## src/rtl/id_ex_stage.sv

```systemverilog
// id_ex_stage -- ID/EX pipeline register with load-use hazard detection.
//
// Purpose:
//   Registers the decode-stage control fields, operands and register indices
//   into the EX stage. A load in EX whose destination is read by the
//   instruction in decode raises Stall for one cycle and inserts a bubble.
//   A taken branch/jump resolved in EX (Flush) kills the instruction entering
//   EX and has priority over the stall. StallCount saturates at 16'hFFFF.
//
// Ports:
//   clk, rst          clock; asynchronous active-high reset
//   *_d               decode-stage control bits/fields, PC, operands, indices
//   Flush             kill the instruction entering EX
//   *_ex              registered copies of every *_d input (one-clock latency)
//   Valid_ex          EX slot holds a real instruction (0 = bubble)
//   Stall             combinational load-use stall request (holds PC, IF/ID)
//   StallCount        saturating count of clock edges taken with Stall=1
//
// Handshake: there is no valid/ready pair. On every rising edge the slot either
// captures the decode inputs (Flush=0, Stall=0) or is cleared to a bubble.

module id_ex_stage (
  input  logic        clk,
  input  logic        rst,
  input  logic        ALUASrc_d,
  input  logic        ALUBSrc_d,
  input  logic        DMWr_d,
  input  logic        RUWr_d,
  input  logic        DMRd_d,
  input  logic [3:0]  ALUOp_d,
  input  logic [4:0]  BrOp_d,
  input  logic [2:0]  DMCtrl_d,
  input  logic [1:0]  RUDATAWrSrc_d,
  input  logic [31:0] PC_d,
  input  logic [31:0] RUrs1_d,
  input  logic [31:0] RUrs2_d,
  input  logic [31:0] ImmExt_d,
  input  logic [4:0]  rs1_d,
  input  logic [4:0]  rs2_d,
  input  logic [4:0]  rd_d,
  input  logic        Flush,
  output logic        ALUASrc_ex,
  output logic        ALUBSrc_ex,
  output logic        DMWr_ex,
  output logic        RUWr_ex,
  output logic        DMRd_ex,
  output logic [3:0]  ALUOp_ex,
  output logic [4:0]  BrOp_ex,
  output logic [2:0]  DMCtrl_ex,
  output logic [1:0]  RUDATAWrSrc_ex,
  output logic [31:0] PC_ex,
  output logic [31:0] RUrs1_ex,
  output logic [31:0] RUrs2_ex,
  output logic [31:0] ImmExt_ex,
  output logic [4:0]  rs1_ex,
  output logic [4:0]  rs2_ex,
  output logic [4:0]  rd_ex,
  output logic        Valid_ex,
  output logic        Stall,
  output logic [15:0] StallCount
);

  typedef struct packed {
    logic        alua_src;
    logic        alub_src;
    logic        dm_wr;
    logic        ru_wr;
    logic        dm_rd;
    logic [3:0]  alu_op;
    logic [4:0]  br_op;
    logic [2:0]  dm_ctrl;
    logic [1:0]  ru_data_wr_src;
    logic [31:0] pc;
    logic [31:0] ru_rs1;
    logic [31:0] ru_rs2;
    logic [31:0] imm_ext;
    logic [4:0]  rs1;
    logic [4:0]  rs2;
    logic [4:0]  rd;
  } ex_slot_t;

  ex_slot_t    dec_slot;
  ex_slot_t    ex_d, ex_q;
  logic        valid_d, valid_q;
  logic [15:0] stall_count_d, stall_count_q;
  logic        load_use;
  logic        bubble;

  always_comb begin
    dec_slot = {ALUASrc_d, ALUBSrc_d, DMWr_d, RUWr_d, DMRd_d, ALUOp_d, BrOp_d,
                DMCtrl_d, RUDATAWrSrc_d, PC_d, RUrs1_d, RUrs2_d, ImmExt_d,
                rs1_d, rs2_d, rd_d};

    // Only registered state feeds the hazard check, so reset clears Stall.
    // x0 is never a real producer, hence the rd != 0 term.
    load_use = ex_q.dm_rd && valid_q && (ex_q.rd != 5'd0) &&
               ((ex_q.rd == rs1_d) || (ex_q.rd == rs2_d));

    // Flush wins: the stalled consumer is on the wrong path anyway.
    Stall  = load_use && !Flush;
    bubble = Flush || Stall;

    ex_d    = bubble ? ex_slot_t'('0) : dec_slot;
    valid_d = !bubble;

    stall_count_d = stall_count_q;
    if (Stall && (stall_count_q != 16'hFFFF)) begin
      stall_count_d = stall_count_q + 16'd1;
    end
  end

  always_ff @(posedge clk or posedge rst) begin
    if (rst) begin
      ex_q          <= '0;
      valid_q       <= 1'b0;
      stall_count_q <= '0;
    end else begin
      ex_q          <= ex_d;
      valid_q       <= valid_d;
      stall_count_q <= stall_count_d;
    end
  end

  assign ALUASrc_ex     = ex_q.alua_src;
  assign ALUBSrc_ex     = ex_q.alub_src;
  assign DMWr_ex        = ex_q.dm_wr;
  assign RUWr_ex        = ex_q.ru_wr;
  assign DMRd_ex        = ex_q.dm_rd;
  assign ALUOp_ex       = ex_q.alu_op;
  assign BrOp_ex        = ex_q.br_op;
  assign DMCtrl_ex      = ex_q.dm_ctrl;
  assign RUDATAWrSrc_ex = ex_q.ru_data_wr_src;
  assign PC_ex          = ex_q.pc;
  assign RUrs1_ex       = ex_q.ru_rs1;
  assign RUrs2_ex       = ex_q.ru_rs2;
  assign ImmExt_ex      = ex_q.imm_ext;
  assign rs1_ex         = ex_q.rs1;
  assign rs2_ex         = ex_q.rs2;
  assign rd_ex          = ex_q.rd;
  assign Valid_ex       = valid_q;
  assign StallCount     = stall_count_q;

endmodule

```

## config.mk

```make
export PLATFORM = ihp-sg13g2
export DESIGN_NAME = id_ex_stage
export DESIGN_NICKNAME = d
export VERILOG_FILES = /design/src/rtl/id_ex_stage.sv
export SDC_FILE = /design/constraint.sdc
export NUM_CORES = 1
export LEC_CHECK = 0
export BUFFER_PORTS_ARGS = -buffer_cell sg13g2_buf_4
export CAP_MARGIN = 0
export CORE_ASPECT_RATIO = 0.6
export CORE_UTILIZATION = 47
export DETAILED_ROUTE_END_ITERATION = 8
export PLACE_DENSITY = 0.82
export REMOVE_ABC_BUFFERS = 1
export SKIP_LAST_GASP = 1
export SLEW_MARGIN = 20
export SYNTH_ARGS = -nofsm -noshare
export SYNTH_HDL_FRONTEND = slang
export SYNTH_SLANG_ARGS = --single-unit
```

## constraint.sdc

```tcl
create_clock -name clk -period 8.8 [get_ports clk]
set_input_delay 0.88 -clock clk [delete_from_list [all_inputs] [get_ports clk]]
set_output_delay 0.88 -clock clk [all_outputs]
set_load 0.01 [all_outputs]
```

## ihp-sg13g2_excerpts/config.mk

```make
# Excerpt of ihp-sg13g2/config.mk
# The design's config.mk overrides what is set with ?=.
export DONT_USE_CELLS += \
sg13g2_lgcp_1 \
sg13g2_sighold \
sg13g2_slgcp_1 \
sg13g2_dfrbp_2
export IO_PLACER_V ?= Metal2
export IO_PLACER_H ?= Metal3
export MIN_ROUTING_LAYER    ?= Metal2
export MAX_ROUTING_LAYER    ?= Metal5
```

## ihp-sg13g2_excerpts/tech.lef

```lef
# Excerpt of ihp-sg13g2/lef/sg13g2_tech.lef
LAYER Metal1
  TYPE ROUTING ;
  DIRECTION HORIZONTAL ;
  PITCH 0.42 ;
  WIDTH 0.16 ;
END Metal1
LAYER Metal2
  TYPE ROUTING ;
  DIRECTION VERTICAL ;
  PITCH 0.48 ;
  WIDTH 0.20 ;
END Metal2
LAYER Metal3
  TYPE ROUTING ;
  DIRECTION HORIZONTAL ;
  PITCH 0.42 ;
  WIDTH 0.20 ;
END Metal3
LAYER Metal4
  TYPE ROUTING ;
  DIRECTION VERTICAL ;
  PITCH 0.48 ;
  WIDTH 0.20 ;
END Metal4
LAYER Metal5
  TYPE ROUTING ;
  DIRECTION HORIZONTAL ;
  PITCH 0.42 ;
  WIDTH 0.20 ;
END Metal5
# Excerpt of ihp-sg13g2/lef/sg13g2_stdcell.lef
SITE CoreSite
  CLASS CORE ;
  SIZE 0.48 BY 3.78 ;
END CoreSite
```

## ihp-sg13g2_excerpts/setRC.tcl

```tcl
# Excerpt of ihp-sg13g2/setRC.tcl
# Resistance in kohm and capacitance in pF, per um of wire. Final timing uses extracted values instead.
set_layer_rc -layer Metal2 -resistance 2.53519E-03 -capacitance 1.69121E-04
set_layer_rc -layer Metal3 -resistance 1.54329E-03 -capacitance 1.82832E-04
set_layer_rc -layer Metal4 -resistance 6.31424E-04 -capacitance 1.66454E-04
set_layer_rc -layer Metal5 -resistance 6.84051E-04 -capacitance 8.57431E-05
set_wire_rc -signal -resistance 2.07259E-03 -capacitance 1.73072E-04
set_wire_rc -clock -resistance 2.48603E-03 -capacitance 1.44812E-04
```

## ihp-sg13g2_excerpts/cells.lib

```liberty
/* An excerpt, not the whole library; the values are those that the flow read. Cells: for some kinds
   of gate, the type with the most total area after synthesis of the first run. It also covers part
   of the worst setup path after layout of the first run. Delay tables are given for some arcs of
   that path, cut to the rows and columns near its slews and loads. Of an arc's conditions, only
   those that set its delay on the path are kept. Further tables are examples, with their first few
   index points only. Everything else is left out. */
/* ihp-sg13g2/lib/sg13g2_stdcell_typ_1p20V_25C.lib */
library (sg13g2_stdcell_typ_1p20V_25C) {
  delay_model : table_lookup;
  capacitive_load_unit (1,pf);
  leakage_power_unit : "1pW";
  time_unit : "1ns";
  voltage_unit : "1V";
  input_threshold_pct_fall : 50;
  input_threshold_pct_rise : 50;
  nom_temperature : 25;
  nom_voltage : 1.2;
  output_threshold_pct_fall : 50;
  output_threshold_pct_rise : 50;
  slew_lower_threshold_pct_fall : 20;
  slew_lower_threshold_pct_rise : 20;
  slew_upper_threshold_pct_fall : 80;
  slew_upper_threshold_pct_rise : 80;
  operating_conditions (sg13g2_stdcell_typ_1p20V_25C) {
    process : 1;
    temperature : 25;
    voltage : 1.2;
  }
  lu_table_template (TIMING_DELAY_7x7ds1) {
    variable_1 : input_net_transition;
    variable_2 : total_output_net_capacitance;
  }
  power_lut_template (passive_POWER_7x1ds1) {
    variable_1 : input_transition_time;
  }
  cell (sg13g2_a22oi_1) {
    area : 10.8486;
    pin (Y) {
      direction : "output";
      function : "!((A1*A2)+(B1*B2))";
      timing () {
        related_pin : "A1";
        timing_sense : negative_unate;
        timing_type : combinational;
        when : "(A2 * B1)";
        cell_fall (TIMING_DELAY_7x7ds1) {
          index_1 ("0.0186, 0.0966, 0.174");
          index_2 ("0.0234, 0.039, 0.0648");
          values ( \
            "0.13967, 0.203851, 0.309468", \
            "0.181709, 0.246306, 0.351995", \
            "0.219119, 0.286968, 0.394017" \
          );
        }
      }
    }
    pin (A1) {
      direction : "input";
      capacitance : 0.00310361;
      rise_capacitance : 0.00308057;
      fall_capacitance : 0.00312665;
    }
    pin (A2) {
      direction : "input";
      capacitance : 0.00309569;
      rise_capacitance : 0.00314706;
      fall_capacitance : 0.00304433;
    }
    pin (B1) {
      direction : "input";
      capacitance : 0.00303787;
      rise_capacitance : 0.00317505;
      fall_capacitance : 0.0029007;
    }
    pin (B2) {
      direction : "input";
      capacitance : 0.00301539;
      rise_capacitance : 0.00307879;
      fall_capacitance : 0.002952;
    }
  }
  cell (sg13g2_buf_1) {
    area : 7.2576;
    pin (X) {
      direction : "output";
      function : "A";
      timing () {
        related_pin : "A";
        timing_sense : positive_unate;
        timing_type : combinational;
        cell_rise (TIMING_DELAY_7x7ds1) {
          index_1 ("0.0186, 0.0966, 0.174, 0.3294, 0.6408, 1.263");
          index_2 ("0.001, 0.0234, 0.039");
          values ( \
            "0.0497009, 0.115315, 0.158891", \
            "0.0829743, 0.149228, 0.192875", \
            "0.103788, 0.170779, 0.214343", \
            "0.132908, 0.202704, 0.246186", \
            "0.172056, 0.249008, 0.292117", \
            "0.224761, 0.315172, 0.358203" \
          );
        }
      }
    }
    pin (A) {
      direction : "input";
      capacitance : 0.00226339;
      rise_capacitance : 0.00229273;
      fall_capacitance : 0.00223405;
    }
  }
  cell (sg13g2_dfrbpq_1) {
    area : 48.9888;
    cell_leakage_power : 510.516;
    pin (Q) {
      direction : "output";
      function : "IQ";
    }
    pin (CLK) {
      direction : "input";
      capacitance : 0.00276968;
      rise_capacitance : 0.00296935;
      fall_capacitance : 0.00253673;
      internal_power () {
        rise_power (passive_POWER_7x1ds1) {
          index_1 ("0.0186, 0.0966");
          values ( \
            "0.0110468, 0.0106605" \
          );
        }
      }
    }
    pin (D) {
      direction : "input";
      capacitance : 0.00141962;
      rise_capacitance : 0.00140953;
      fall_capacitance : 0.00142972;
    }
    pin (RESET_B) {
      direction : "input";
      capacitance : 0.00508666;
      rise_capacitance : 0.00509659;
      fall_capacitance : 0.00507838;
    }
    ff (IQ,IQN) {
      clear : "RESET_B'";
      clocked_on : "CLK";
      next_state : "D";
    }
  }
  cell (sg13g2_inv_1) {
    area : 5.4432;
    cell_leakage_power : 63.0032;
    pin (Y) {
      direction : "output";
      function : "!(A)";
    }
    pin (A) {
      direction : "input";
      capacitance : 0.00286745;
      rise_capacitance : 0.0029192;
      fall_capacitance : 0.00281571;
    }
  }
  cell (sg13g2_nor2_1) {
    area : 7.2576;
    cell_leakage_power : 82.9235;
    pin (Y) {
      direction : "output";
      function : "!(A+B)";
      timing () {
        related_pin : "B";
        timing_sense : negative_unate;
        timing_type : combinational;
        cell_fall (TIMING_DELAY_7x7ds1) {
          index_1 ("0.0966, 0.174");
          index_2 ("0.001, 0.0234");
          values ( \
            "0.0431965, 0.119781", \
            "0.0545436, 0.154157" \
          );
        }
      }
    }
    pin (A) {
      direction : "input";
      capacitance : 0.00304068;
      rise_capacitance : 0.00301218;
      fall_capacitance : 0.00306918;
    }
    pin (B) {
      direction : "input";
      capacitance : 0.00291906;
      rise_capacitance : 0.00299277;
      fall_capacitance : 0.00284534;
    }
  }
  cell (sg13g2_o21ai_1) {
    area : 9.072;
    pin (Y) {
      direction : "output";
      function : "!((A1+A2)*B1)";
      timing () {
        related_pin : "A1";
        timing_sense : negative_unate;
        timing_type : combinational;
        cell_rise (TIMING_DELAY_7x7ds1) {
          index_1 ("0.174, 0.3294");
          index_2 ("0.0234, 0.039");
          values ( \
            "0.283765, 0.391799", \
            "0.334521, 0.447091" \
          );
        }
      }
    }
    pin (A1) {
      direction : "input";
      capacitance : 0.00337155;
      rise_capacitance : 0.00346418;
      fall_capacitance : 0.00327892;
    }
    pin (A2) {
      direction : "input";
      capacitance : 0.0033406;
      rise_capacitance : 0.00352754;
      fall_capacitance : 0.00315366;
    }
    pin (B1) {
      direction : "input";
      capacitance : 0.00320963;
      rise_capacitance : 0.00329962;
      fall_capacitance : 0.00311964;
    }
  }
  cell (sg13g2_xor2_1) {
    area : 14.5152;
    pin (X) {
      direction : "output";
      function : "(A^B)";
      timing () {
        related_pin : "A";
        timing_sense : positive_unate;
        timing_type : combinational;
        when : "!B";
        cell_fall (TIMING_DELAY_7x7ds1) {
          index_1 ("0.0186, 0.0966");
          index_2 ("0.001, 0.0234, 0.039");
          values ( \
            "0.0876569, 0.14919, 0.184604", \
            "0.116582, 0.179129, 0.214719" \
          );
        }
      }
    }
    pin (A) {
      direction : "input";
      capacitance : 0.00574527;
      rise_capacitance : 0.00581365;
      fall_capacitance : 0.00567688;
    }
    pin (B) {
      direction : "input";
      capacitance : 0.00513561;
      rise_capacitance : 0.00521677;
      fall_capacitance : 0.00505445;
    }
  }
}
```

* Use of the excerpt's cells after synthesis of the first run
Cells by type:
- dfrbpq_1 | count 179, area of all instances 8769.0 µm²
- nor2_1 | count 165, area of all instances 1197.5 µm²
- inv_1 | count 168, area of all instances 914.5 µm²
- xor2_1 | count 22, area of all instances 319.3 µm²
- a22oi_1 | count 1, area of all instances 10.8 µm²
- o21ai_1 | count 1, area of all instances 9.1 µm²
- buf_1 | count 1, area of all instances 7.3 µm²
- types not in the excerpt (18) | count 65, area of all instances 823.7 µm²
- all cells | count 602, area of all instances 12051.2 µm²

* Cell delays on the worst setup path of the routed design of the first run
With extracted wires. A load is pins plus wire; the timer also models wire resistance, so a delay can differ from the table's value at that load.
Launch: kind input-to-reg, arrival at the input port 0.8800 ns
Arc by arc:
- buf_4 | arc A to X, edge in and out fall to fall, input wire delay 0.0001 ns, input transition 0.0001 ns, fanout 2, load capacitance 0.0170 pF, arc delay 0.0646 ns, output arrival 0.9447 ns
- xor2_1 | arc A to X, edge in and out fall to fall, input wire delay 0.0002 ns, input transition 0.0266 ns, fanout 1, load capacitance 0.0076 pF, arc delay 0.1088 ns, output arrival 1.0536 ns
- nor3_1 | arc B to Y, edge in and out fall to rise, input wire delay 0.0001 ns, input transition 0.0846 ns, fanout 1, load capacitance 0.0057 pF, arc delay 0.1351 ns, output arrival 1.1888 ns
- a22oi_1 | arc A1 to Y, edge in and out rise to fall, input wire delay 0.0001 ns, input transition 0.1130 ns, fanout 5, load capacitance 0.0282 pF, arc delay 0.2093 ns, output arrival 1.3981 ns
- o21ai_1 | arc A1 to Y, edge in and out fall to rise, input wire delay 0.0005 ns, input transition 0.1848 ns, fanout 5, load capacitance 0.0308 pF, arc delay 0.3380 ns, output arrival 1.7366 ns
- buf_1 | arc A to X, edge in and out rise to rise, input wire delay 0.0009 ns, input transition 0.3389 ns, fanout 6, load capacitance 0.0236 pF, arc delay 0.2044 ns, output arrival 1.9418 ns
- buf_1 | arc A to X, edge in and out rise to rise, input wire delay 0.0002 ns, input transition 0.1044 ns, fanout 5, load capacitance 0.0196 pF, arc delay 0.1401 ns, output arrival 2.0821 ns
- buf_1 | arc A to X, edge in and out rise to rise, input wire delay 0.0002 ns, input transition 0.0881 ns, fanout 6, load capacitance 0.0248 pF, arc delay 0.1491 ns, output arrival 2.2314 ns
- buf_1 | arc A to X, edge in and out rise to rise, input wire delay 0.0005 ns, input transition 0.1073 ns, fanout 6, load capacitance 0.0244 pF, arc delay 0.1549 ns, output arrival 2.3868 ns
- buf_1 | arc A to X, edge in and out rise to rise, input wire delay 0.0005 ns, input transition 0.1061 ns, fanout 5, load capacitance 0.0299 pF, arc delay 0.1698 ns, output arrival 2.5570 ns
- buf_1 | arc A to X, edge in and out rise to rise, input wire delay 0.0005 ns, input transition 0.1279 ns, fanout 6, load capacitance 0.0268 pF, arc delay 0.1671 ns, output arrival 2.7246 ns
- buf_1 | arc A to X, edge in and out rise to rise, input wire delay 0.0003 ns, input transition 0.1158 ns, fanout 8, load capacitance 0.0345 pF, arc delay 0.1854 ns, output arrival 2.9104 ns
- nor2_1 | arc B to Y, edge in and out rise to fall, input wire delay 0.0001 ns, input transition 0.1462 ns, fanout 1, load capacitance 0.0031 pF, arc delay 0.0589 ns, output arrival 2.9695 ns
At the end point: arrival time 2.9695 ns, required time 9.0437 ns, setup slack 6.0742 ns

==> metrics.md, run 1 <==
| Metric | Value |
|---|---|
| Buf/Inv on CP | 8 |
| Share of layout cells above drive strength 1 | 0.382 |
| FF/Latch Area | 8770 sq um |
| CTS Hold Bufs | 0 |
| Wire length of the first global-routing pass | 46.1 mm |
| Clock Latency Late Sink | 360 ps |
| Post-Syn Area | 12100 sq um |
| Tcrit/Tclk final | 0.310 |
| Initial antenna violation count | 0 |
| Fill count | 991 |
| Num CTS Buffers | 49 |
| Worst r2r src | rd_ex[3]$_DFF_PP0_ |
| Die area | 38400 sq um |
| NetSw | 0.338 mW |
| Die Span X | 242 um |
| WHS | 290 ps |
| Worst-Margin Slew | 361 ps |
| Critical Path Max Stage Delay | 340 ps |
| Maximum vdd drop | 2.15 mV |
| Cells after synthesis | 602 |
| Hold path depth | 1 |
| Setup crit end kind | register |
| Setup Fix Bufs, Post-CTS | 0 |
| Hold worst-path end | StallCount[13]$_DFFE_PP0P_ |
| Std-Cell Rows | 32 |
| Status | finished with violations |
| RSZ-0062 raised after global routing | false |
| Cell mode on critical path | buf_1 |
| Syn avg cell area | 20.0 sq um |
| Combinational group share of total power | 0.071 |
| Footprint of the multi-input gates | 2040 sq um |
| Worst R2R End | PC_ex[1]$_DFF_PP0_ |
| Most frequent cells in the layout | 344 x buf_4, 181 x inv_1, 179 x dfrbpq_1 |
| FF-to-FF setup slack | 6380 ps |
| Worst min path class | register to register |
| Startpoint Class | input pin |
| GP Congestion | 0.638 |
| Xor/xnor cell area share of the yosys netlist | 0.0289 |
| Post-synthesis mux area share | 0.00151 |
| Failing checks | fanout limit |
| Vias | 5173 |
| # H-tree levels | 5 |
| Yosys warnings | 1 |
| Crit path required time | 9040 ps |
| Routed WL | 31.4 mm |
| Gr usage total | 0.108 |
| Routed Antenna Nets | 0 |
| Count of nets after finishing | 1199 |
| TAP cells | 0 |
| Post-DR wirelength/cell | 30.0 um |
| Overflow after GRT | 0 |
| DRC | 0 |
| Largest family of logic cells by synthesized area | simple AND/OR/NAND/NOR gates |
| Minimum clock period | 2730 ps |
| Clock Skew | 5.55 ps |
| Worst R2R Path Depth | 12 |
| Distinct cells, synth | 25 |
| Cell Chain, Critical Path | buf_4 > xor2_1 > nor3_1 > a22oi_1 > o21ai_1 > buf_1 > buf_1 > buf_1 > buf_1 > buf_1 > buf_1 > buf_1 > nor2_1 |
| DP HPWL | 25.0 mm |
| Max Slew Vio Count | 0 |
| TritonRoute pass-1 iters | 4 |
| CTS Buffer Depth | 3 |
| Max-fanout violation count | 1 |
| Int Pwr | 1.77 mW |
| Net Sw Frac | 0.161 |
| Drt via density | 4.95 |
| Sink Count | 179 |
| Slew HR | 0.856 |
| Crit Path Category | input pin to register |
| Flops & latches, synth | 179 |
| Initial Utilization | 0.483 |
| Post_cts resized | 0 |
| CP max FO | 8 |
| Worst EP arrival | 2970 ps |
| Vias in the first global route | 5681 |
| Simple-gate portion of the synthesized area | 0.136 |
| Die height | 159 um |
| Area delta synth->final | 55.4% |
| Seq pwr share | 0.546 |
| Most common cell after layout, fill and taps aside | buf_4 |
| CTS tree | built |
| IO Count | 345 |
| Core area | 25000 sq um |
| Max-cap violations | 0 |
| Sequential share of the synthesized area | 0.728 |
| N_diodes | 0 |
| Clock transition at path regs | 30 ps |
| Area fraction in compound gates after synthesis | 0.00271 |
| PD cells | 112 nW/um^2 |
| Hold Startpoint | StallCount[13]$_DFFE_PP0P_ |
| Pin count of the biggest net entering global routing | 17 |
| Port Buf Inserts | 344 |
| Hold Fails Final Rpt | 0 |
| Max Clock Freq | 0.367 GHz |
| Clock share of power | 0.383 |
| Root Buffer | buf_8 |
| LEAKAGE | 583 nW |
| CP max-delay cell | o21ai_1 |
| Initial drt markers | 247 |
| Final setup viols | 0 |
| Critical path's top delay family | buffers and inverters |
| Setup TNS | 0 ps |
kinds of logic (layout without fill, tap and decap cells):
group | count (synthesis) | count (layout)
compound gates | 3 | 3
xor+xnor | 24 | 24
buf+inv | 191 | 634
flops | 179 | 179
mux | 1 | 1
simple gates | 204 | 204
cells in the mapped netlist:
| master | n | share of area |
|---|---|---|
| dfrbpq_1 | 179 | 0.73 |
| o21ai_1 | 1 | 0.00075 |
| nor4_2 | 4 | 0.0072 |
| nor4_1 | 10 | 0.0090 |
| buf_4 | 1 | 0.0012 |
| nand2b_1 | 1 | 0.00075 |
| nand4_1 | 4 | 0.0036 |
| buf_8 | 8 | 0.016 |
| buf_1 | 1 | 0.00060 |
| or4_1 | 1 | 0.0012 |
| buf_2 | 13 | 0.0098 |
| and3_1 | 1 | 0.0011 |
| nor3_1 | 6 | 0.0045 |
| nand2_1 | 5 | 0.0030 |
| or3_2 | 1 | 0.0012 |
| nand3_1 | 4 | 0.0030 |
| mux2_1 | 1 | 0.0015 |
| a21o_1 | 1 | 0.0011 |
| xor2_1 | 22 | 0.026 |
| and4_2 | 1 | 0.0014 |
| nor2_1 | 165 | 0.099 |
| xnor2_1 | 2 | 0.0024 |
| a22oi_1 | 1 | 0.00090 |
| or2_1 | 1 | 0.00075 |
| inv_1 | 168 | 0.076 |
flip-flops by register name, summed over array words and instances, names as in the netlist, 2 cells and up:
register	count
RUrs1_ex	32
rd_ex	5
StallCount	16
RUrs2_ex	32
rs2_ex	5
DMCtrl_ex	3
ALUOp_ex	4
RUDATAWrSrc_ex	2
ImmExt_ex	32
BrOp_ex	5
rs1_ex	5
PC_ex	32
layout make-up:
| cell class | count | area share |
|---|---|---|
| Timing Repair Buffer | 404 | 0.290 |
| Multi-Input combinational cell | 232 | 0.109 |
| Sequential cell | 179 | 0.468 |
| Clock inverter | 13 | 0.00378 |
| Clock buffer | 49 | 0.0803 |
| Inverter | 168 | 0.0488 |
power groups by stage:
stage | clock (mW) | sequential (mW) | combinational [mW]
global placement | 0 | 1.16 | 0.146
finish | 0.806 | 1.15 | 0.149
CTS | 0.814 | 1.15 | 0.150
global route | 0.851 | 1.15 | 0.161
detailed placement | 0 | 1.16 | 0.148
floorplan | 0 | 1.17 | 0.0424
through the flow:
stage / std cells / util / total power, mW / worst slack [ps] / instance area [sq um]
floorplan: 579 / - / 1.22 / 3170 / 11700
CTS: 1045 / 0.750 / 2.11 / 6080 / 18700
global route: 1045 / 0.750 / 2.16 / 5880 / 18700
detailed placement: 983 / 0.687 / 1.31 / 5750 / 17200
global placement: 983 / 0.687 / 1.30 / 5890 / 17200
finish: 1045 / 0.750 / 2.11 / 6070 / 18700
metal layers:
layer,GRT usage,up-vias,wire (um),part of all wire
Metal3,0.175,61,14100,0.45
Metal1,-,2744,-,-
Metal5,0,-,0,0
Metal4,0.00101,0,298,0.0095
Metal2,0.265,2368,17000,0.54
worst register-to-register path, stage by stage (launching register included):
cell	delay, ps
dfrbpq_1	270
xor2_1	120
nor3_1	140
a22oi_1	210
o21ai_1	340
buf_1	210
buf_1	140
buf_1	150
buf_1	160
buf_1	170
buf_1	170
buf_1	190
nor2_1	60
how the worst max path moves through the flow:
stage / startpoint / end / slack, ps / cells after the start
after CTS: rs1_d[3] / RUrs2_ex[11]$_DFF_PP0_ / 6080 / 13
after global placement: rs1_d[2] / RUrs2_ex[10]$_DFF_PP0_ / 5890 / 13
after detailed placement: rs2_d[0] / RUrs2_ex[23]$_DFF_PP0_ / 5750 / 13
after floorplan: Flush / Valid_ex$_DFF_PP0_ / 3170 / 4
after global routing: rs2_d[3] / PC_ex[1]$_DFF_PP0_ / 5880 / 13
final: rs1_d[3] / PC_ex[1]$_DFF_PP0_ / 6070 / 13
Power figures use the tool's default switching activity.
==> run 2: changes to the inputs <==
- ABC_AREA: unset -> 1
- CORE_UTILIZATION: 47 -> 42
- PLACE_DENSITY: 0.82 -> 0.78
- clock period: 8.8 -> 2.43 ns (I/O delays scaled with it)
==> metrics.md, run 2 <==
| Metric | Value |
|---|---|
| Status | finished with violations (unchanged) |
| Failing checks | fanout limit (unchanged) |
| Wire length of the first global-routing pass | 45.3 mm (was 46.1 mm) |
| Initial antenna violation count | 0 (unchanged) |
| Overflow after GRT | 0 (unchanged) |
| Post-synth top area share | 0.764 (was 0.728) |
| Hold Fails Final Rpt | 0 (unchanged) |
| Die height | 163 um (was 159 um) |
| TritonRoute pass-1 iters | 4 (unchanged) |
| Clock transition at path regs | 30 ps (about the same) |
| Clock Latency Late Sink | 370 ps (was 360 ps) |
| Most common cell after layout, fill and taps aside | buf_4 (unchanged) |
| Post_cts resized | 0 (unchanged) |
| Pin count of the biggest net entering global routing | 17 (unchanged) |
| GR peak layer | Metal2 (unchanged) |
| Drt via density | 5.22 (was 4.95) |
| DP HPWL | 25.5 mm (was 25.0 mm) |
| Port Buf Inserts | 344 (unchanged) |
| PD cells | 410 nW/um^2 (was 112 nW/um^2) |
| CP max FO | 8 (unchanged) |
| Dpl cells | 875 (was 983) |
| IO Count | 345 (unchanged) |
| Slew HR | 0.876 (was 0.856) |
| Crit Path Category | register to register (was input pin to register) |
| DRC | 0 (unchanged) |
| Post-Syn Area | 11500 sq um (was 12100 sq um) |
| Cells after synthesis | 487 (was 602) |
| Setup Fix Bufs, Post-CTS | 0 (unchanged) |
| Final setup viols | 0 (unchanged) |
| Syn avg cell area | 23.6 sq um (was 20.0 sq um) |
| Setup TNS | 0 ps (unchanged) |
| Worst EP arrival | 2250 ps (was 2970 ps) |
| Core area | 26600 sq um (was 25000 sq um) |
| Routed WL | 32.0 mm (was 31.4 mm) |
| Vias in the first global route | 5475 (was 5681) |
| Vias | 5021 (was 5173) |
| Sequential share of the synthesized area | 0.764 (was 0.728) |
| Die area | 40500 sq um (was 38400 sq um) |
| Sink Count | 179 (unchanged) |
| FF-to-FF setup slack | 430 ps (was 6380 ps) |
| WHS | 24.1 ps (was 290 ps) |
| Post-DR wirelength/cell | 33.3 um (was 30.0 um) |
| CTS tree | built (unchanged) |
| Max Slew Vio Count | 0 (unchanged) |
| Std-Cell Rows | 33 (was 32) |
| CTS Buffer Depth | 3 (unchanged) |
| Distinct cells, synth | 21 (was 25) |
| Worst-Margin Slew | 310 ps (was 361 ps) |
| Gr usage total | 0.102 (was 0.108) |
| Yosys warnings | 1 (unchanged) |
| Share of layout cells above drive strength 1 | 0.415 (was 0.382) |
| Startpoint Class | register (was input pin) |
| Root Buffer | buf_8 (unchanged) |
| DRT Metal2 WL | 17.6 mm (was 17.0 mm) |
| Count of nets after finishing | 1116 (was 1199) |
| Max-fanout violation count | 1 (unchanged) |
| Fin area | 18800 sq um (was 18700 sq um) |
| Most frequent cells in the layout | 344 x buf_4, 179 x dfrbpq_1, 164 x nor2b_1 (was 344 x buf_4, 181 x inv_1, 179 x dfrbpq_1) |
| Num CTS Buffers | 49 (unchanged) |
| # H-tree levels | 5 (unchanged) |
| GP Congestion | 0.624 (was 0.638) |
| Setup crit end kind | register (unchanged) |
| Crit path required time | 2680 ps (was 9040 ps) |
| Clock Skew | 7.90 ps (was 5.55 ps) |
| Metal3 Use GR | 0.163 (was 0.175) |
| Fill count | 1080 (was 991) |
| Initial drt markers | 206 (was 247) |
| TAP cells | 0 (unchanged) |
| RSZ-0062 raised after global routing | false (unchanged) |
| Post-DP Area | 16800 sq um (was 17200 sq um) |
| Worst min path class | input pin to register (was register to register) |
| Top cells by area, synth | dfrbpq_1 76%, nor2b_1 13%, nand2_1 2.2% (was dfrbpq_1 73%, nor2_1 9.9%, inv_1 7.6%) |
| Metal3 WL | 14.0 mm (was 14.1 mm) |
| Count leader, synth | dfrbpq_1 (unchanged) |
| Global-route track usage on Metal2 | 0.252 (was 0.265) |
| Flops & latches, synth | 179 (unchanged) |
| Max-cap violations | 0 (unchanged) |
| Top FF cell, synth | dfrbpq_1 (unchanged) |
| Max Clock Freq | 0.500 GHz |
| Tcrit/Tclk final | 0.823 |
| Synth cell count leaders | 179 x dfrbpq_1, 164 x nor2b_1, 35 x nand2_1 (was 179 x dfrbpq_1, 168 x inv_1, 165 x nor2_1) |
| Largest area contributor in the netlist | dfrbpq_1 (unchanged) |
| N_diodes | 0 (unchanged) |
| Routed Antenna Nets | 0 (unchanged) |
| Area delta synth->final | 63.5% (was 55.4%) |
| WL Metal4 | 319 um (was 298 um) |
| GR Util Metal4 | 0.00220 (was 0.00101) |
| Worst slack, placed | 469 ps (was 5750 ps) |
| Initial Utilization | 0.432 (was 0.483) |
| Die Span X | 248 um (was 242 um) |
| Worst Slack Setup Final | 430 ps (was 6070 ps) |
| Maximum vdd drop | 5.15 mV (was 2.15 mV) |
| LEAKAGE | 698 nW (was 583 nW) |
| Minimum clock period | 2000 ps |
| Post-Layout Cell Count | 962 (was 1045) |
==> run 2: changes by cell type in the layout (fill, tap and decap cells not counted), sizes merged, moves of 5 or more <==
cell         before  now
dlygate4sd3       0   25
inv             181   34
nand2             5   35
nand3             4   13
nor2            165   17
nor2b             0  164
nor3              6   11
nor4             14    1
xor2             22    4
==> run 2: final cells by class <==
class | count | area [sq um] | area share
Clock buffer | 49 | 1500 | 0.0802
Clock inverter | 13 | 70.8 | 0.00377
Inverter | 21 | 114 | 0.00609
Multi-Input combinational cell | 267 | 2440 | 0.130
Sequential cell | 179 | 8770 | 0.467
Timing Repair Buffer | 433 | 5870 | 0.313
==> run 2: worst paths after layout <==
check / from / endpoint / depth (start not counted)
worst min register to register: StallCount[8]$_DFFE_PP0P_ / StallCount[8]$_DFFE_PP0P_ / 2
max in group asynchronous: rst / BrOp_ex[2]$_DFF_PP0_ / 5
worst max-delay path: StallCount[1]$_DFFE_PP0P_ / StallCount[2]$_DFFE_PP0P_ / 11
min in group asynchronous: rst / ALUOp_ex[0]$_DFF_PP0_ / 3
worst max register to register: StallCount[1]$_DFFE_PP0P_ / StallCount[2]$_DFFE_PP0P_ / 11
worst min-delay path: Flush / Valid_ex$_DFF_PP0_ / 2
==> run 2: layer usage <==
metal | vias up | part of all wire
Metal1 | 2609 | -
Metal2 | 2355 | 0.55
Metal3 | 57 | 0.44
Metal4 | 0 | 0.010
Metal5 | - | 0
==> run 2: critical path: stages, from the launching register on <==
cell      delay, ps
dfrbpq_1        220
nand3_1         190
nor3_2          170
nand3_1         190
nor3_2          110
nand3_1         190
nor3_2          140
nand3_1         300
buf_1           210
nand2_1          60
nand2_1          50
nand2_1          50
==> run 2: where the power goes <==
part | internal, mW | total (mW) | switching [mW]
Sequential | 4.13 | 4.18 | 0.0470
Combinational | 0.367 | 0.586 | 0.219
Clock | 1.97 | 2.94 | 0.966
==> run 2: cells by family after synthesis <==
| group | count (synthesis) | synth area share |
|---|---|---|
| buffers and inverters | 41 | 0.0234 |
| flip-flops | 179 | 0.764 |
| XOR/XNOR | 10 | 0.0127 |
| AO/OA/AOI/OAI | 8 | 0.00695 |
| AND/OR/NAND/NOR | 249 | 0.193 |
==> run 2: per-stage QoR <==
| stage | total power, mW | utilization |
|---|---|---|
| floorplan | 4.41 | - |
| global placement | 4.76 | 0.631 |
| detailed placement | 4.77 | 0.631 |
| CTS | 7.70 | 0.690 |
| global route | 7.92 | 0.706 |
| finish | 7.70 | 0.706 |
==> run 2: what timing repair did <==
action,4_1_cts,5_1_grt
setup endpoints to repair,0,0
hold buffers,0,25
endpoints found under the hold margin,0,25
==> run 3: changes to the inputs <==
- clock period: 2.43 -> 1.75 ns (I/O delays scaled with it)
==> metrics.md, run 3 (synthesized netlist as in run 2, its figures left out) <==
| Metric | Value |
|---|---|
| Status | finished with violations (unchanged) |
| Failing checks | fanout limit (unchanged) |
| Max Clock Freq | 0.597 GHz |
| Startpoint Class | input pin (was register) |
| Root Buffer | buf_8 (unchanged) |
| Final setup viols | 0 (unchanged) |
| Count of nets after finishing | 1271 (was 1116) |
| Initial drt markers | 376 (was 206) |
| Net Sw Frac | 0.168 (was 0.160) |
| Slew HR | 0.902 (was 0.876) |
| Int Pwr | 9.16 mW (was 6.47 mW) |
| Die Span X | 248 um (unchanged) |
| PD cells | 518 nW/um^2 (was 410 nW/um^2) |
| Max-fanout violation count | 1 (unchanged) |
| Seq pwr share | 0.527 (was 0.543) |
| Share of layout cells above drive strength 1 | 0.373 (was 0.415) |
| Area delta synth->final | 85.6% (was 63.5%) |
| Sink Count | 179 (unchanged) |
| Gr usage total | 0.128 (was 0.102) |
| # H-tree levels | 5 (unchanged) |
| Routed WL | 39.5 mm (was 32.0 mm) |
| NetSw | 1.86 mW (was 1.23 mW) |
| Post-Layout Cell Count | 1117 (was 962) |
| Worst min path class | input pin to async pin (was input pin to register) |
| Std-Cell Rows | 33 (unchanged) |
| Dpl cells | 888 (was 875) |
| Max-cap violations | 0 (unchanged) |
| CTS Buffer Depth | 3 (unchanged) |
| Clock share of power | 0.375 (was 0.381) |
| Die area | 40500 sq um (unchanged) |
| Setup crit end kind | output port (was register) |
| Worst R2R Path Depth | 12 (was 11) |
| Crit Path Category | input pin to output port (was register to register) |
| N_diodes | 0 (unchanged) |
| Maximum vdd drop | 14.2 mV (was 5.15 mV) |
| Worst EP arrival | 1500 ps (was 2250 ps) |
| Hold Fails Final Rpt | 0 (unchanged) |
| Minimum clock period | 1670 ps |
| Routed Antenna Nets | 0 (unchanged) |
| Most common cell after layout, fill and taps aside | buf_4 (unchanged) |
| Pin count of the biggest net entering global routing | 17 (unchanged) |
| IO Count | 345 (unchanged) |
| Clock Skew | 10.3 ps (was 7.90 ps) |
| GP Congestion | 0.633 (was 0.624) |
| Fill count | 823 (was 1080) |
| Combinational group share of total power | 0.098 (was 0.076) |
| Worst-Margin Slew | 246 ps (was 310 ps) |
| TAP cells | 0 (unchanged) |
| Crit path required time | 1570 ps (was 2680 ps) |
| CTS tree | built (unchanged) |
| Vias in the first global route | 6455 (was 5475) |
| CP max FO | 8 (unchanged) |
| Die height | 163 um (unchanged) |
| Post-DR wirelength/cell | 35.4 um (was 33.3 um) |
| Num CTS Buffers | 49 (unchanged) |
| TritonRoute pass-1 iters | 5 (was 4) |
| Vias | 6000 (was 5021) |
| Overflow after GRT | 0 (unchanged) |
| Tcrit/Tclk final | 0.957 |
| LEAKAGE | 616 nW (was 698 nW) |
| Max Slew Vio Count | 0 (unchanged) |
| DP HPWL | 25.5 mm (about the same) |
| Initial antenna violation count | 0 (unchanged) |
| Clock Latency Late Sink | 370 ps (about the same) |
| Most frequent cells in the layout | 347 x buf_4, 176 x dfrbpq_1, 164 x nor2b_1 (was 344 x buf_4, 179 x dfrbpq_1, 164 x nor2b_1) |
| Drt via density | 5.37 (was 5.22) |
| Initial Utilization | 0.432 (unchanged) |
| Core area | 26600 sq um (unchanged) |
| Port Buf Inserts | 344 (unchanged) |
| Worst slack, placed | 132 ps (was 469 ps) |
| Worst Slack Setup Final | 75.0 ps (was 430 ps) |
| Clock transition at path regs | 30 ps (about the same) |
| Wire length of the first global-routing pass | 56.6 mm (was 45.3 mm) |
| DRC | 0 (unchanged) |
==> run 3: changes by cell type in the layout (fill, tap and decap cells not counted), sizes merged <==
cell / delta
buf: +17
dlygate4sd3: +138
==> run 3: routing by layer <==
layer   global-route usage  wire (um)
Metal4             0.00813       1250
Metal5                   0         12
Metal2               0.350      22800
Metal3               0.176      15500
==> run 3: repair_timing <==
action / CTS / global route
setup buffers: 0 / 4
hold endpoints to repair: 163 / 0
hold buffers: 163 / 0
setup endpoints to repair: 0 / 13
gates resized for setup: 0 / 4
==> run 3: layout make-up <==
type	instances	area [sq um]	area share
inverter	21	114	0.00537
multi-input combinational	267	2440	0.114
clock buffer	49	1500	0.0706
sequential	179	8770	0.412
clock inverter	13	70.8	0.00332
timing repair buffer	588	8390	0.394
==> run 3: per-stage QoR <==
step           utilization  cell area (sq um)  hold slack, ps  setup TNS, ps  power, mW
6_report             0.801              21300             207              0       11.0
4_1_cts              0.799              21300             214              0       10.9
5_1_grt              0.801              21300             204           -234       11.3
3_5_place_dp         0.640              17000             292              0       6.65
2_1_floorplan            -              11300             239        -448270       6.13
3_3_place_gp         0.640              17000             291              0       6.63
==> run 3: path summary, 6_finish.rpt <==
| path | startpoint | slack (ps) | to |
|---|---|---|---|
| worst max-delay path | rs1_d[1] | 80 | Stall |
| worst min-delay path | rst | 210 | BrOp_ex[4]$_DFF_PP0_ |
| worst max register to register | StallCount[1]$_DFFE_PP0P_ | 100 | StallCount[1]$_DFFE_PP0P_ |
| worst min register to register | StallCount[4]$_DFFE_PP0P_ | 300 | StallCount[4]$_DFFE_PP0P_ |
| max in group asynchronous | rst | 970 | PC_ex[9]$_DFF_PP0_ |
| min in group clk | StallCount[4]$_DFFE_PP0P_ | 300 | StallCount[4]$_DFFE_PP0P_ |
==> run 3: critical path, stage by stage <==
cell and delay [ps]:
dlygate4sd3_1 370, buf_4 110, xnor2_1 90, nand2_1 70, nor4_1 130, a22oi_1 80, nor2_1 120, buf_1 200
buf_4 150
==> run 3: power groups by stage <==
stage	clock, mW	sequential (mW)	combinational [mW]
6_report	4.13	5.81	1.08
5_1_grt	4.34	5.82	1.13
4_1_cts	4.10	5.80	1.04
3_5_place_dp	0	5.84	0.804
3_3_place_gp	0	5.84	0.787
2_1_floorplan	0	5.92	0.206
